===== config.mk =====
export PLATFORM = ihp-sg13g2
export DESIGN_NAME = sensor_scheduler
export DESIGN_NICKNAME = d
export VERILOG_FILES = /design/src/rtl/ambient_pkg.sv /design/src/rtl/period_timer.sv /design/src/rtl/sensor_scheduler.sv
export SDC_FILE = /design/constraint.sdc
export NUM_CORES = 1
export LEC_CHECK = 0
export ABC_AREA = 1
export BUFFER_PORTS_ARGS = -buffer_cell sg13g2_buf_2
export CAP_MARGIN = 15
export CELL_PAD_IN_SITES_DETAIL_PLACEMENT = 0
export CELL_PAD_IN_SITES_GLOBAL_PLACEMENT = 1
export CORE_ASPECT_RATIO = 0.75
export CORE_MARGIN = 22
export CORE_UTILIZATION = 42
export CTS_BUF_LIST = sg13g2_buf_8 sg13g2_buf_16
export CTS_CLUSTER_DIAMETER = 120
export DETAILED_ROUTE_END_ITERATION = 8
export GPL_ROUTABILITY_DRIVEN = 0
export PLACE_DENSITY_LB_ADDON = 0.1
export SYNTH_ARGS = -nofsm -noshare
export SYNTH_HDL_FRONTEND = slang
export SYNTH_SLANG_ARGS = --single-unit

===== constraint.sdc =====
create_clock -name clk_i -period 1.4 [get_ports clk_i]
set_input_delay 0.07 -clock clk_i [delete_from_list [all_inputs] [get_ports clk_i]]
set_output_delay 0.07 -clock clk_i [all_outputs]
set_load 0.05 [all_outputs]

===== src/rtl/ambient_pkg.sv =====
// Shared types and constants for the ambient sensor scheduler.
// Holds the FSM state encoding, sensor width helpers and parameter defaults.
package ambient_pkg;

    typedef enum logic [2:0] {
        IDLE,
        REQ_TEMP,
        REQ_HUM,
        REQ_LUM,
        PRESENT,
        WAIT
    } state_t;

    localparam int DEF_DATA_WIDTH = 6;
    localparam int DEF_PERIOD     = 1000;
    localparam int DEF_TIMEOUT    = 16;

    // Wide enough for the largest legal PERIOD; TIMEOUT fits as well.
    localparam int TIMER_WIDTH = 16;

    localparam int HUM_EXTRA = 1;
    localparam int LUM_EXTRA = 4;

    function automatic int hum_width(input int dw);
        return dw + HUM_EXTRA;
    endfunction

    function automatic int lum_width(input int dw);
        return dw + LUM_EXTRA;
    endfunction

endpackage


===== src/rtl/period_timer.sv =====
// Loadable down-counter that saturates at zero.
// done is high while the loaded count is in its last cycle (or expired).
module period_timer
    import ambient_pkg::*;
#(
    parameter int WIDTH = TIMER_WIDTH
) (
    input  logic             clk,
    input  logic             rst,
    input  logic             load,
    input  logic [WIDTH-1:0] value,
    output logic             done
);

    localparam logic [WIDTH-1:0] ONE = {{(WIDTH-1){1'b0}}, 1'b1};

    logic [WIDTH-1:0] count;

    always_ff @(posedge clk or posedge rst) begin
        if (rst) begin
            count <= '0;
        end else if (load) begin
            count <= value;
        end else if (count != '0) begin
            count <= count - ONE;
        end
    end

    assign done = (count <= ONE);

endmodule


===== src/rtl/sensor_scheduler.sv =====
// Round-robin sampler of temperature, humidity and luminous sensors.
// Define ACK_TIMEOUT_EN to give up on a silent sensor after TIMEOUT cycles.
module sensor_scheduler
    import ambient_pkg::*;
#(
    parameter int DATA_WIDTH = DEF_DATA_WIDTH,
    parameter int PERIOD     = DEF_PERIOD,
    parameter int TIMEOUT    = DEF_TIMEOUT
) (
    input  logic                                 clk_i,
    input  logic                                 reset_i,
    input  logic                                 enable_i,
    output logic                                 temp_req_o,
    input  logic                                 temp_ack_i,
    input  logic [DATA_WIDTH-1:0]                temp_data_i,
    output logic                                 hum_req_o,
    input  logic                                 hum_ack_i,
    input  logic [hum_width(DATA_WIDTH)-1:0]     hum_data_i,
    output logic                                 lum_req_o,
    input  logic                                 lum_ack_i,
    input  logic [lum_width(DATA_WIDTH)-1:0]     lum_data_i,
    output logic [DATA_WIDTH-1:0]                temperature_o,
    output logic [hum_width(DATA_WIDTH)-1:0]     humidity_o,
    output logic [lum_width(DATA_WIDTH)-1:0]     luminous_intensity_o,
    output logic                                 valid_o,
    input  logic                                 ready_i,
    output logic                                 busy_o,
    output logic [2:0]                           err_o
);

    localparam int HW = hum_width(DATA_WIDTH);
    localparam int LW = lum_width(DATA_WIDTH);

    localparam logic [TIMER_WIDTH-1:0] PERIOD_V  = TIMER_WIDTH'(PERIOD);
    localparam logic [TIMER_WIDTH-1:0] TIMEOUT_V = TIMER_WIDTH'(TIMEOUT);

    state_t state, state_d;

    logic                  stop, stop_d;
    logic [DATA_WIDTH-1:0] temp_d;
    logic [HW-1:0]         hum_d;
    logic [LW-1:0]         lum_d;

    logic temp_hit, hum_hit, lum_hit, xfer;
    logic temp_to, hum_to, lum_to;
    logic tmr_arm, tmr_load, tmr_done;
    logic [TIMER_WIDTH-1:0] tmr_value;

    assign temp_hit = temp_req_o && temp_ack_i;
    assign hum_hit  = hum_req_o && hum_ack_i;
    assign lum_hit  = lum_req_o && lum_ack_i;
    assign xfer     = valid_o && ready_i;

`ifdef ACK_TIMEOUT_EN
    assign temp_to = temp_req_o && !temp_ack_i && tmr_done;
    assign hum_to  = hum_req_o && !hum_ack_i && tmr_done;
    assign lum_to  = lum_req_o && !lum_ack_i && tmr_done;
    assign tmr_arm = state_d inside {REQ_TEMP, REQ_HUM, REQ_LUM, WAIT};
`else
    assign temp_to = 1'b0;
    assign hum_to  = 1'b0;
    assign lum_to  = 1'b0;
    assign tmr_arm = (state_d == WAIT);
`endif

    // The timer is reloaded on every entry into a state that needs it.
    assign tmr_load  = tmr_arm && (state_d != state);
    assign tmr_value = (state_d == WAIT) ? PERIOD_V : TIMEOUT_V;

    period_timer #(
        .WIDTH(TIMER_WIDTH)
    ) u_timer (
        .clk  (clk_i),
        .rst  (reset_i),
        .load (tmr_load),
        .value(tmr_value),
        .done (tmr_done)
    );

    always_comb begin
        state_d = state;
        stop_d  = stop;
        temp_d  = temperature_o;
        hum_d   = humidity_o;
        lum_d   = luminous_intensity_o;
        unique case (state)
            IDLE: begin
                if (enable_i) state_d = REQ_TEMP;
            end
            REQ_TEMP: begin
                if (temp_hit) begin
                    temp_d  = temp_data_i;
                    state_d = REQ_HUM;
                end else if (temp_to) begin
                    state_d = REQ_HUM;
                end
            end
            REQ_HUM: begin
                if (hum_hit) begin
                    hum_d   = hum_data_i;
                    state_d = REQ_LUM;
                end else if (hum_to) begin
                    state_d = REQ_LUM;
                end
            end
            REQ_LUM: begin
                if (lum_hit) begin
                    lum_d   = lum_data_i;
                    state_d = PRESENT;
                end else if (lum_to) begin
                    state_d = PRESENT;
                end
            end
            PRESENT: begin
                if (xfer) state_d = (stop || !enable_i) ? IDLE : WAIT;
            end
            WAIT: begin
                if (tmr_done) state_d = enable_i ? REQ_TEMP : IDLE;
            end
            default: state_d = IDLE;
        endcase
        // A round started is always finished; a drop of enable only
        // suppresses the following WAIT.
        if (state != IDLE && state != WAIT && !enable_i) stop_d = 1'b1;
        if (state_d == REQ_TEMP && state != REQ_TEMP) stop_d = 1'b0;
    end

    always_ff @(posedge clk_i or posedge reset_i) begin
        if (reset_i) begin
            state                <= IDLE;
            stop                 <= 1'b0;
            temp_req_o           <= 1'b0;
            hum_req_o            <= 1'b0;
            lum_req_o            <= 1'b0;
            valid_o              <= 1'b0;
            busy_o               <= 1'b0;
            temperature_o        <= '0;
            humidity_o           <= '0;
            luminous_intensity_o <= '0;
        end else begin
            state                <= state_d;
            stop                 <= stop_d;
            temp_req_o           <= (state_d == REQ_TEMP);
            hum_req_o            <= (state_d == REQ_HUM);
            lum_req_o            <= (state_d == REQ_LUM);
            valid_o              <= (state_d == PRESENT);
            busy_o               <= (state_d != IDLE);
            temperature_o        <= temp_d;
            humidity_o           <= hum_d;
            luminous_intensity_o <= lum_d;
        end
    end

`ifdef ACK_TIMEOUT_EN
    logic [2:0] err_d;

    always_comb begin
        err_d = err_o | {lum_to, hum_to, temp_to};
        if (state_d == REQ_TEMP && state != REQ_TEMP) err_d = '0;
    end

    always_ff @(posedge clk_i or posedge reset_i) begin
        if (reset_i) err_o <= '0;
        else         err_o <= err_d;
    end
`else
    assign err_o = '0;
`endif

endmodule


**Word-level counts from Yosys, hierarchy flattened**

Index checks and enable logic that the tools add are counted.

- Bits in registers: 48
- Input port bits: 30
- Output and inout bits: 31
- Word-level logic and storage cells: 59

- $add $sub $neg: 1
- Order comparisons: 1
- Equality and inequality tests: 13
- Mux-type cells: 14
- Reduce and logical (&&, ||, !) cells: 19

Operators with widths:

| cell | number |
|---|---|
| 2-to-1 mux 16 bit | 2 |
| 2-to-1 mux 3 bit | 7 |
| case mux 3 bit (6 select lines) | 1 |
| <= comparator 16 x 1 -> 1 bit, second input constant | 1 |
| nonzero test 16 bit | 1 |
| subtractor 16 x 1 -> 16 bit, second input constant | 1 |
| equality test 3 x 2 -> 1 bit, second input constant | 4 |
| equality test 3 bit, second input constant | 4 |
| 2-to-1 mux 10 bit | 1 |
| logical AND 1 bit | 8 |
| equality test 3 x 1 -> 1 bit, second input constant | 2 |
| AND reduction 2 bit | 3 |
| nonzero test 3 bit | 2 |
| nonzero test 2 bit | 2 |
| zero test 3 bit | 1 |
| 2-to-1 mux 1 bit | 3 |
| != test 3 x 1 -> 1 bit, second input constant | 1 |
| != test 3 bit | 1 |
| != test 3 bit, second input constant | 1 |
| zero test 1 bit | 1 |
| logical OR 1 bit | 1 |

**Depth between registers and ports, before layout**

Gate-level depths: netlist of the first run.

- Depth in word-level cells: 8
- Depth in mapped cells: 10
- Mapped depth without buffers: 10

**Hierarchy**

A second synthesis of the first run with hierarchy kept.

- Cells, all modules: 241
- Area total of the unflattened synthesis: 4209.4 µm²

Modules (own cells, without submodules):

| module | times used | cells an instance | area an instance (µm²) | sequential area each (µm²) |
|---|---|---|---|---|
| sensor_scheduler | 1 | 114 | 2507.5 | 1567.6 |
| period_timer | 1 | 127 | 1701.9 | 783.8 |

**Worst setup path after synthesis of the first run**

OpenSTA, ideal clock, no wires.

- Kind: flip-flop to flip-flop
- From: register u_timer.count[2]
- To: register hum_req_o
- Library setup time: 121 ps
- Arrival: 1052 ps
- Required time: 1279 ps
- Slack: 227 ps
- Stages on the path, launching flop included: 9
- Path buffers: 0
- Clock period less this slack: 1173 ps
- Cell sequence: dfrbpq_1 > nor2_2 > nand2_2 > nor3_2 > nand4_1 > nand3_1 > and2_1 > nand2_2 > nor2_1

- Word-level cells in the longest chain between the ends: 4

Ends and longest elaborated chain:

| item | line | RTL |
|---|---|---|
| from (decl) | period_timer.sv:17 | `logic [WIDTH-1:0] count;` |
| from (signal assigned) | period_timer.sv:23 | `count <= value;` |
| from (signal assigned) | period_timer.sv:25 | `count <= count - ONE;` |
| <= comparator 16 x 1 -> 1 bit | period_timer.sv:29 | `assign done = (count <= ONE);` |
| 2-to-1 mux 3 bit | sensor_scheduler.sv:118 | `if (tmr_done) state_d = enable_i ? REQ_TEMP : IDLE;` |
| case mux 3 bit (6 select lines) | sensor_scheduler.sv:86 | `unique case (state)` |
| via state_d[0] | sensor_scheduler.sv:37 | `state_t state, state_d;` |
| equality test 3 x 2 -> 1 bit | sensor_scheduler.sv:144 | `hum_req_o <= (state_d == REQ_HUM);` |
| to (signal assigned) | sensor_scheduler.sv:144 |  |
| to (decl) | sensor_scheduler.sv:16 | `output logic hum_req_o,` |

The timed path passes the listed nets, and every way through them passes these cells.
A chain may end at the register's enable or synchronous reset.

**Worst setup path in the final report of the first run**

- From: register u_timer.count[0]
- To: register u_timer.count[13]

- Word-level cells in the longest chain between the ends: 6
- Elaborated cells on any way between the ends: 11
- Classes of those cells: 1 x add/sub; 1 x order compare; 2 x eq/ne; 4 x mux; 3 x reduce/logical

Ends and longest elaborated chain:

| item | line | RTL |
|---|---|---|
| <= comparator 16 x 1 -> 1 bit | period_timer.sv:29 |  |
| 2-to-1 mux 3 bit | sensor_scheduler.sv:118 |  |
| case mux 3 bit (6 select lines) | sensor_scheduler.sv:86 |  |
| equality test 3 bit or != test 3 bit (tied branches) | sensor_scheduler.sv:63, sensor_scheduler.sv:67 |  |
| logical AND 1 bit | sensor_scheduler.sv:67 | `assign tmr_load = tmr_arm && (state_d != state);` |
| 2-to-1 mux 16 bit or nonzero test 2 bit (tied branches) | -- |  |

Parallel ways exist; a longest one is shown, timed or not. The select of a mux whose other input is x is not followed.

==> results of run 1 <==
-- cells by family after synthesis --
| logic type | count (synthesis) | share of synthesized area [%] |
|---|---|---|
| compound gates | 15 | 3.97 |
| xor+xnor | 5 | 1.91 |
| buf+inv | 24 | 3.82 |
| flops | 48 | 62.0 |
| mux | 23 | 11.0 |
| other cells | 1 | 0.191 |
| simple gates | 74 | 17.2 |
-- final timing paths --
path / from / to / slack, ns
setup reg to reg: u_timer.count[0]$_DFFE_PP0P_ / u_timer.count[13]$_DFFE_PP0P_ / 0.20
hold reg to reg: u_timer.count[8]$_DFFE_PP0P_ / u_timer.count[8]$_DFFE_PP0P_ / 0.30
hold / removal: enable_i / stop$_DFFE_PP0P_ / 0.07
setup / recovery: u_timer.count[0]$_DFFE_PP0P_ / u_timer.count[13]$_DFFE_PP0P_ / 0.20
min in group asynchronous: reset_i / humidity_o[3]$_DFFE_PP0P_ / 0.22
max in group asynchronous: reset_i / luminous_intensity_o[4]$_DFFE_PP0P_ / 0.78
-- synthesized netlist by cell type --
library cell | count | area (um2)
a21oi_1 | 5 | 45.4
a221oi_1 | 2 | 29.0
a22oi_1 | 2 | 21.7
and2_1 | 1 | 9.07
and3_1 | 1 | 12.7
buf_1 | 7 | 50.8
dfrbpq_1 | 48 | 2350
inv_1 | 16 | 87.1
inv_2 | 1 | 7.26
mux2_1 | 23 | 417
nand2_1 | 20 | 145
nand2_2 | 3 | 32.7
nand2b_1 | 8 | 72.6
nand3_1 | 7 | 63.5
nand4_1 | 2 | 21.8
nor2_1 | 10 | 72.6
nor2_2 | 3 | 32.7
nor2b_1 | 3 | 27.2
nor3_1 | 13 | 118
nor3_2 | 2 | 32.7
nor4_1 | 1 | 10.9
o21ai_1 | 6 | 54.4
tielo | 1 | 7.26
xnor2_1 | 4 | 58.1
xor2_1 | 1 | 14.5
-- timing repair --
action,in CTS,in global routing
endpoints found under the setup margin,0,4
setup buffers,0,2
hold buffers,0,0
resized for setup,0,0
-- where the power goes --
| group | internal (uW) | switching [uW] |
|---|---|---|
| logic | 532 | 962 |
| clock network | 472 | 325 |
| registers | 2510 | 165 |
-- metal layers --
metal   share of wire, %  vias to the layer above
Metal1                 -                      838
Metal2                47                      677
Metal3                52                        9
Metal4               1.2                        0
Metal5                 0                        -
-- flip-flops by register name, summed over array words and instances (netlist names) --
signal	flops
luminous_intensity_o	10
stop	1
u_timer.count	16
valid_o	1
busy_o	1
humidity_o	7
temperature_o	6
hum_req_o	1
temp_req_o	1
state	3
lum_req_o	1
-- through the flow --
stage / util (%) / area [um2] / hold slack (ns) / setup slack, ns
after detailed placement: 51.0 / 4430 / 0.249 / 0.142
after global placement: 51.0 / 4430 / 0.249 / 0.164
after CTS: 53.4 / 4640 / 0.0588 / 0.122
final: 53.7 / 4660 / 0.0724 / 0.204
after global routing: 53.7 / 4660 / 0.0586 / 0.0575
after floorplan: - / 3810 / 0.144 / 0.227
-- area by class of cell --
type                            instances  area share, %
Multi-Input combinational cell        117           27.7
Clock buffer                            9           4.55
Sequential cell                        48           50.4
Inverter                               17           2.02
Tie cell                                3          0.467
Timing Repair Buffer                   79           14.8
==> impl_metrics.env, run 1 <==
export IMPL_metal4_usage_pct=0
export IMPL_use_metal2_pct=11.4
export IMPL_first_global_vias=1693
export IMPL_hold_viol=0
export IMPL_fanout_violations=0
export IMPL_drc_errors=0
export IMPL_first_iter_violations=60
export IMPL_dieArea_um2=19400
export IMPL_seq_area_frac_synth_pct=62.0
export IMPL_slew_viol_final=0
export IMPL_grt_overflow=0
export IMPL_final_cell_mix="buf_2, dfrbpq_1, mux2_1"
export IMPL_final_common_cell="buf_2"
export IMPL_netlist_area_um2=3800
export IMPL_power_density_nw_per_um2=1070
export IMPL_start_kind="register"
export IMPL_num_rows=21
export IMPL_reg2regPathDepth=8
export IMPL_path_delay_family="simple AND/OR/NAND/NOR gates"
export IMPL_wl_metal4_um=85
export IMPL_start_util_pct=43.7
export IMPL_cts_tree="built"
export IMPL_yosys_warnings=1
export IMPL_fin_cells=273
export IMPL_ios=61
export IMPL_cts_sinks=48
export IMPL_endpoint_kind="register"
export IMPL_cp_required_ns=1.43
export IMPL_min_path_cells=2
export IMPL_rsz0062_at_grt="no"
export IMPL_fin_worst_skew_ns=0.00303
export IMPL_timing_final_crit_share_pct=85.4
export IMPL_seqCellArea_um2=2350
export IMPL_cts_made_buffers=9
export IMPL_hpwl_mm=5.43
export IMPL_fillerInstances=484
export IMPL_critPathMaxFanout=5
export IMPL_n_tap_cell=0
export IMPL_leakage_uw=0.279
export IMPL_dp_cells=262
export IMPL_yosysUniqueCellTypes=25
export IMPL_grt_pass1_wl_mm=10.6
export IMPL_metal2_length_mm=3.25
export IMPL_grt_max_degree=9
export IMPL_slew_headroom_pct=91.3
export IMPL_wl_mm=6.91
export IMPL_drtPass1Iterations=4
export IMPL_setup_viol=0
export IMPL_die_x_um=154
export IMPL_synth_seq_cells=48
export IMPL_path_class="reg -> reg"
export IMPL_ant_nets=0
export IMPL_clockBufferDepth=2
export IMPL_use_metal3_pct=9.37
export IMPL_ir_drop_mv=12.5
export IMPL_drive_above_1_share_pct=29.3
export IMPL_worst_pin_slew_ns=0.219
export IMPL_synth_avg_cell_area_um2=20.0
export IMPL_antenna_found_initial=0
export IMPL_status="finished clean"
export IMPL_period_needed_ns=1.20
export IMPL_cp_slowest_stage_delay_ns=0.21
export IMPL_die_h_um=126
export IMPL_crit_arrival_ns=1.23
export IMPL_cts_clk_slew_worst_paths_ns=0.03
export IMPL_syn_inst=190
export IMPL_area_delta_synth_final_pct=22.8
export IMPL_wl_metal3_mm=3.57
export IMPL_coreArea_um2=8690
export IMPL_via_per_inst=5.58
export IMPL_grt_use_total_pct=5.14
export IMPL_antenna_cells=0
export IMPL_finalPower_uw=4970
export IMPL_wl_per_cell_um=25.3
export IMPL_hp_class="in -> reg"
export IMPL_fin_setup_tns_ns=0
export IMPL_critPathBufInv=1
export IMPL_routed_via_count=1524
export IMPL_clockRootBuffer="buf_8"
export IMPL_top_usage_layer="Metal2"
export IMPL_fmax_mhz=836
export IMPL_multi_input_area_um2=1290
export IMPL_cts_htree_levels=3
export IMPL_maxCapViolCount=0
export IMPL_crit_chain="nor2_2, nand2_2, nor3_2, buf_1, nand2_1, nor2_1, nand2b_1, a221oi_1"
export IMPL_port_buffer_count=57
export IMPL_final_nets=305
export IMPL_critPathSlowestCell="dfrbpq_1"
export IMPL_cp_num_cells=8
export IMPL_clk_latency_ns=0.18
Note: power is estimated with default switching activity, not from simulation.
==> run 2: changes to the inputs <==
RECOVER_POWER = 100   (was not set)
==> run 2 against run 1 <==
Compared with the run above:
- utilization is 0.88 points lower
- die area stayed put
- worst setup slack got worse by 0.016 ns
- maximum frequency fell by 1.3%
- worst hold slack worse by 0.0025 ns
- sequential power barely moved
- via count increased by 0.92%
- register-to-register slack got worse by 0.02 ns
- combinational power is 6% lower
- first-iteration DRC count is 13% higher
- critical path type unchanged
- critical endpoint is now temp_req_o$_DFF_PP0_
- largest power group unchanged
==> impl_metrics.env, run 2 (same netlist as run 1, synthesis figures left out) <==
export IMPL_start_util_pct=43.7
export IMPL_clockRootBuffer="buf_8"
export IMPL_final_cell_mix="buf_1, dfrbpq_1, buf_2"
export IMPL_grt_max_degree=9
export IMPL_whs_ns=0.0699
export IMPL_power_density_nw_per_um2=1060
export IMPL_cts_sinks=48
export IMPL_first_global_vias=1693
export IMPL_status="finished clean"
export IMPL_largest_reg_flops=16
export IMPL_drtPass1Iterations=4
export IMPL_grt_pass1_wl_mm=10.6
export IMPL_antenna_cells=0
export IMPL_cts_htree_levels=3
export IMPL_ctsResizeCount=0
export IMPL_final_common_cell="buf_1"
export IMPL_cts_made_buffers=9
export IMPL_top_register="u_timer.count"
export IMPL_cts_tree="built"
export IMPL_port_buffer_count=57
export IMPL_fanout_violations=0
export IMPL_leakage_uw=0.281
export IMPL_fmax_mhz=825
export IMPL_maxCapViolCount=0
export IMPL_slew_viol_final=0
export IMPL_ant_nets=0
export IMPL_drc_errors=0
export IMPL_setup_viol=0
export IMPL_endpoint_kind="register"
export IMPL_reg2regPathDepth=10
export IMPL_min_path_cells=2
export IMPL_cts_setup_buffers=0
export IMPL_path_class="reg -> reg"
export IMPL_crit_arrival_ns=1.26
export IMPL_slew_headroom_pct=90.2
export IMPL_wl_per_cell_um=25.2
export IMPL_die_x_um=154
export IMPL_layout_setup_ws_ns=0.188
export IMPL_fin_setup_tns_ns=0
export IMPL_hold_viol=0
export IMPL_grt_overflow=0
export IMPL_clk_latency_ns=0.18
export IMPL_worst_pin_slew_ns=0.246
export IMPL_ios=61
export IMPL_grt_use_total_pct=5.14
export IMPL_drive_above_1_share_pct=16.1
export IMPL_pre_cts_ws_ns=0.142
export IMPL_dieArea_um2=19400
export IMPL_largest_registers="u_timer.count (16), luminous_intensity_o (10), humidity_o (7)"
export IMPL_rsz0062_at_grt="no"
export IMPL_first_iter_violations=68
export IMPL_start_kind="register"
export IMPL_coreArea_um2=8690
export IMPL_hpwl_mm=5.43
export IMPL_wl_mm=6.87
export IMPL_antenna_found_initial=0
export IMPL_num_rows=21
export IMPL_critPathMaxFanout=5
export IMPL_finalPower_uw=4860
export IMPL_routed_via_count=1538
export IMPL_final_util_pct=52.8
export IMPL_cts_hold_fix_buffers=0
export IMPL_timing_final_crit_share_pct=86.6
export IMPL_fin_worst_skew_ns=0.00286
export IMPL_final_nets=305
export IMPL_die_h_um=126
export IMPL_cp_required_ns=1.45
export IMPL_period_needed_ns=1.21
export IMPL_clockBufferDepth=2
export IMPL_hp_class="in -> reg"
export IMPL_ir_drop_mv=8.41
export IMPL_n_tap_cell=0
export IMPL_cts_clk_slew_worst_paths_ns=0.03
export IMPL_area_delta_synth_final_pct=20.8
export IMPL_via_per_inst=5.63
run 2: cell count changes in the layout (fill, tap and decap cells not counted):
cell and change:
buf_4 -1, buf_2 -32, buf_1 +33, nand2_1 +2, nor2_1 +1, nor2_2 -1
nand2_2 -2
run 2: final cells by class:
class	count	area (um2)
fillers	490	4100
flip-flops and latches	48	2350
multi-input cells	117	1280
repair buffers	79	626
clock buffers	9	212
inverters	17	94.3
tie cells	3	21.8
run 2: path summary, 6_finish.rpt:
| check | slack [ns] | end | start |
|---|---|---|---|
| max | 0.19 | temp_req_o$_DFF_PP0_ | u_timer.count[8]$_DFFE_PP0P_ |
| min | 0.07 | stop$_DFFE_PP0P_ | enable_i |
| max reg2reg | 0.19 | temp_req_o$_DFF_PP0_ | u_timer.count[8]$_DFFE_PP0P_ |
| min reg2reg | 0.30 | u_timer.count[8]$_DFFE_PP0P_ | u_timer.count[8]$_DFFE_PP0P_ |
| max in group asynchronous | 0.67 | u_timer.count[3]$_DFFE_PP0P_ | reset_i |
| min in group asynchronous | 0.21 | humidity_o[3]$_DFFE_PP0P_ | reset_i |
run 2: report_power, final:
part	switching (uW)	total, uW	internal [uW]
combinational	954	1400	445
sequential	156	2670	2510
clock	327	799	472
run 2: metal layers:
metal	vias up	wire length [um]	GRT usage (%)
Metal4	0	39	0
Metal1	836	-	-
Metal2	694	3280	11.4
Metal5	-	0	0
Metal3	8	3550	9.37
run 2: critical path: stages (launching register included):
cell	delay, ns
dfrbpq_1	0.18
inv_1	0.05
nand2b_1	0.07
nor3_2	0.15
nand4_1	0.14
buf_1	0.12
nand3_1	0.06
nand2_1	0.10
nor2_1	0.10
inv_1	0.05
a21oi_1	0.07
run 2: through the flow:
stage / area [um2] / std cells
global placement: 4430 / 262
finish: 4590 / 273
global route: 4590 / 273
detailed placement: 4430 / 262
CTS: 4640 / 271
floorplan: 3810 / 192
==> run 3: changes to the inputs <==
BUFFER_PORTS_ARGS = -buffer_cell sg13g2_buf_4   (was -buffer_cell sg13g2_buf_2)
==> run 3 against run 2 <==
Compared with the run above:
- total power up 0.58%
- final area is 2.7% higher
- sequential power hardly changed
- wire length down 0.70%
- sequential share of layout area down 1.3 points
- highest routed layer unchanged
==> impl_metrics.env, run 3 (same netlist as run 1, synthesis figures left out) <==
export IMPL_power_density_nw_per_um2=1040
export IMPL_top_register="u_timer.count"
export IMPL_wl_mm=6.82
export IMPL_timing_final_crit_share_pct=87.0
export IMPL_grt_max_degree=9
export IMPL_fanout_violations=0
export IMPL_start_kind="register"
export IMPL_leakage_uw=0.278
export IMPL_cp_required_ns=1.45
export IMPL_first_global_vias=1658
export IMPL_fin_worst_skew_ns=0.00134
export IMPL_ir_drop_mv=7.71
export IMPL_slew_viol_final=0
export IMPL_die_x_um=154
export IMPL_wl_per_cell_um=25.5
export IMPL_fin_cells=267
export IMPL_setup_viol=0
export IMPL_clk_latency_ns=0.17
export IMPL_final_common_cell="dfrbpq_1"
export IMPL_fmax_mhz=821
export IMPL_largest_reg_flops=16
export IMPL_status="finished clean"
export IMPL_ant_nets=0
export IMPL_hpwl_mm=5.57
export IMPL_hold_viol=0
export IMPL_grt_pass1_wl_mm=10.7
export IMPL_grt_use_total_pct=5.06
export IMPL_crit_arrival_ns=1.27
export IMPL_finalPower_uw=4890
export IMPL_first_iter_violations=34
export IMPL_cts_made_buffers=9
export IMPL_cts_sinks=48
export IMPL_drc_errors=0
export IMPL_drive_above_1_share_pct=16.9
export IMPL_endpoint="valid_o$_DFF_PP0_"
export IMPL_final_cell_mix="dfrbpq_1, buf_1, buf_4"
export IMPL_cts_htree_levels=3
export IMPL_ios=61
export IMPL_r2r_end="valid_o$_DFF_PP0_"
export IMPL_routed_via_count=1476
export IMPL_reg2regPathDepth=8
export IMPL_clockBufferDepth=2
export IMPL_cts_tree="built"
export IMPL_endpoint_kind="register"
export IMPL_largest_registers="u_timer.count (16), luminous_intensity_o (10), humidity_o (7)"
export IMPL_startpoint="u_timer.count[2]$_DFFE_PP0P_"
export IMPL_n_tap_cell=0
export IMPL_via_per_inst=5.53
export IMPL_ctsResizeCount=0
export IMPL_cts_setup_buffers=0
export IMPL_slew_headroom_pct=89.3
export IMPL_timing_rr_start="u_timer.count[2]$_DFFE_PP0P_"
export IMPL_cts_hold_fix_buffers=0
export IMPL_clockRootBuffer="buf_8"
export IMPL_final_util_pct=54.2
export IMPL_grt_overflow=0
export IMPL_area_delta_synth_final_pct=24.0
export IMPL_r2r_slack_ns=0.18
export IMPL_antenna_cells=0
export IMPL_antenna_found_initial=0
export IMPL_worst_pin_slew_ns=0.269
export IMPL_die_h_um=126
export IMPL_holdCritStartpoint="enable_i"
export IMPL_final_nets=299
export IMPL_start_util_pct=43.7
export IMPL_whs_ns=0.0673
export IMPL_port_buffer_count=57
export IMPL_num_rows=21
export IMPL_path_class="reg -> reg"
export IMPL_dp_cells=258
export IMPL_dieArea_um2=19400
export IMPL_maxCapViolCount=0
export IMPL_cts_clk_slew_worst_paths_ns=0.03
export IMPL_drtPass1Iterations=4
export IMPL_coreArea_um2=8690
export IMPL_critPathMaxFanout=4
export IMPL_rsz0062_at_grt="no"
export IMPL_period_needed_ns=1.22
export IMPL_hp_class="in -> reg"
export IMPL_fin_setup_tns_ns=0
run 3: report_power, final:
part	internal (uW)	total (uW)	switching, uW
registers	2510	2660	152
logic	469	1440	970
clock network	472	792	320
run 3: worst min path at each step:
stage                       endpoint  slack, ns  cells past startpoint
global placement    stop$_DFFE_PP0P_       0.25                      2
CTS                 stop$_DFFE_PP0P_       0.06                      2
detailed placement  stop$_DFFE_PP0P_       0.23                      2
floorplan           stop$_DFFE_PP0P_       0.14                      1
finish              stop$_DFFE_PP0P_       0.07                      2
global route        stop$_DFFE_PP0P_       0.07                      2
run 3: metal layers:
layer   vias up  global-route usage (%)  wire, um
Metal1      821                       -         -
Metal2      649                    11.1      3300
Metal3        6                    9.35      3480
Metal4        0                       0        39
Metal5        -                       0         0
run 3: layout make-up:
class / instances / area, um2
multi-input cells: 117 / 1290
repair buffers: 73 / 740
clock buffers: 9 / 212
tie cells: 3 / 21.8
flip-flops and latches: 48 / 2350
fillers: 479 / 3980
inverters: 17 / 94.3
run 3: worst max-delay path, cell delays in order, from the launching register on:
cell and delay, ns:
dfrbpq_1 0.19, nor2_1 0.11, nand2_2 0.11, nor3_2 0.10, nand4_1 0.18, nand3_1 0.11, and2_1 0.16, nand2_2 0.08
nor2b_1 0.06
run 3: through the flow:
| step | setup WS (ns) | area [um2] |
|---|---|---|
| finish | 0.182 | 4710 |
| detailed placement | 0.219 | 4710 |
| floorplan | 0.227 | 3810 |
| global route | 0.0507 | 4710 |
| CTS | 0.202 | 4920 |
| global placement | 0.207 | 4710 |
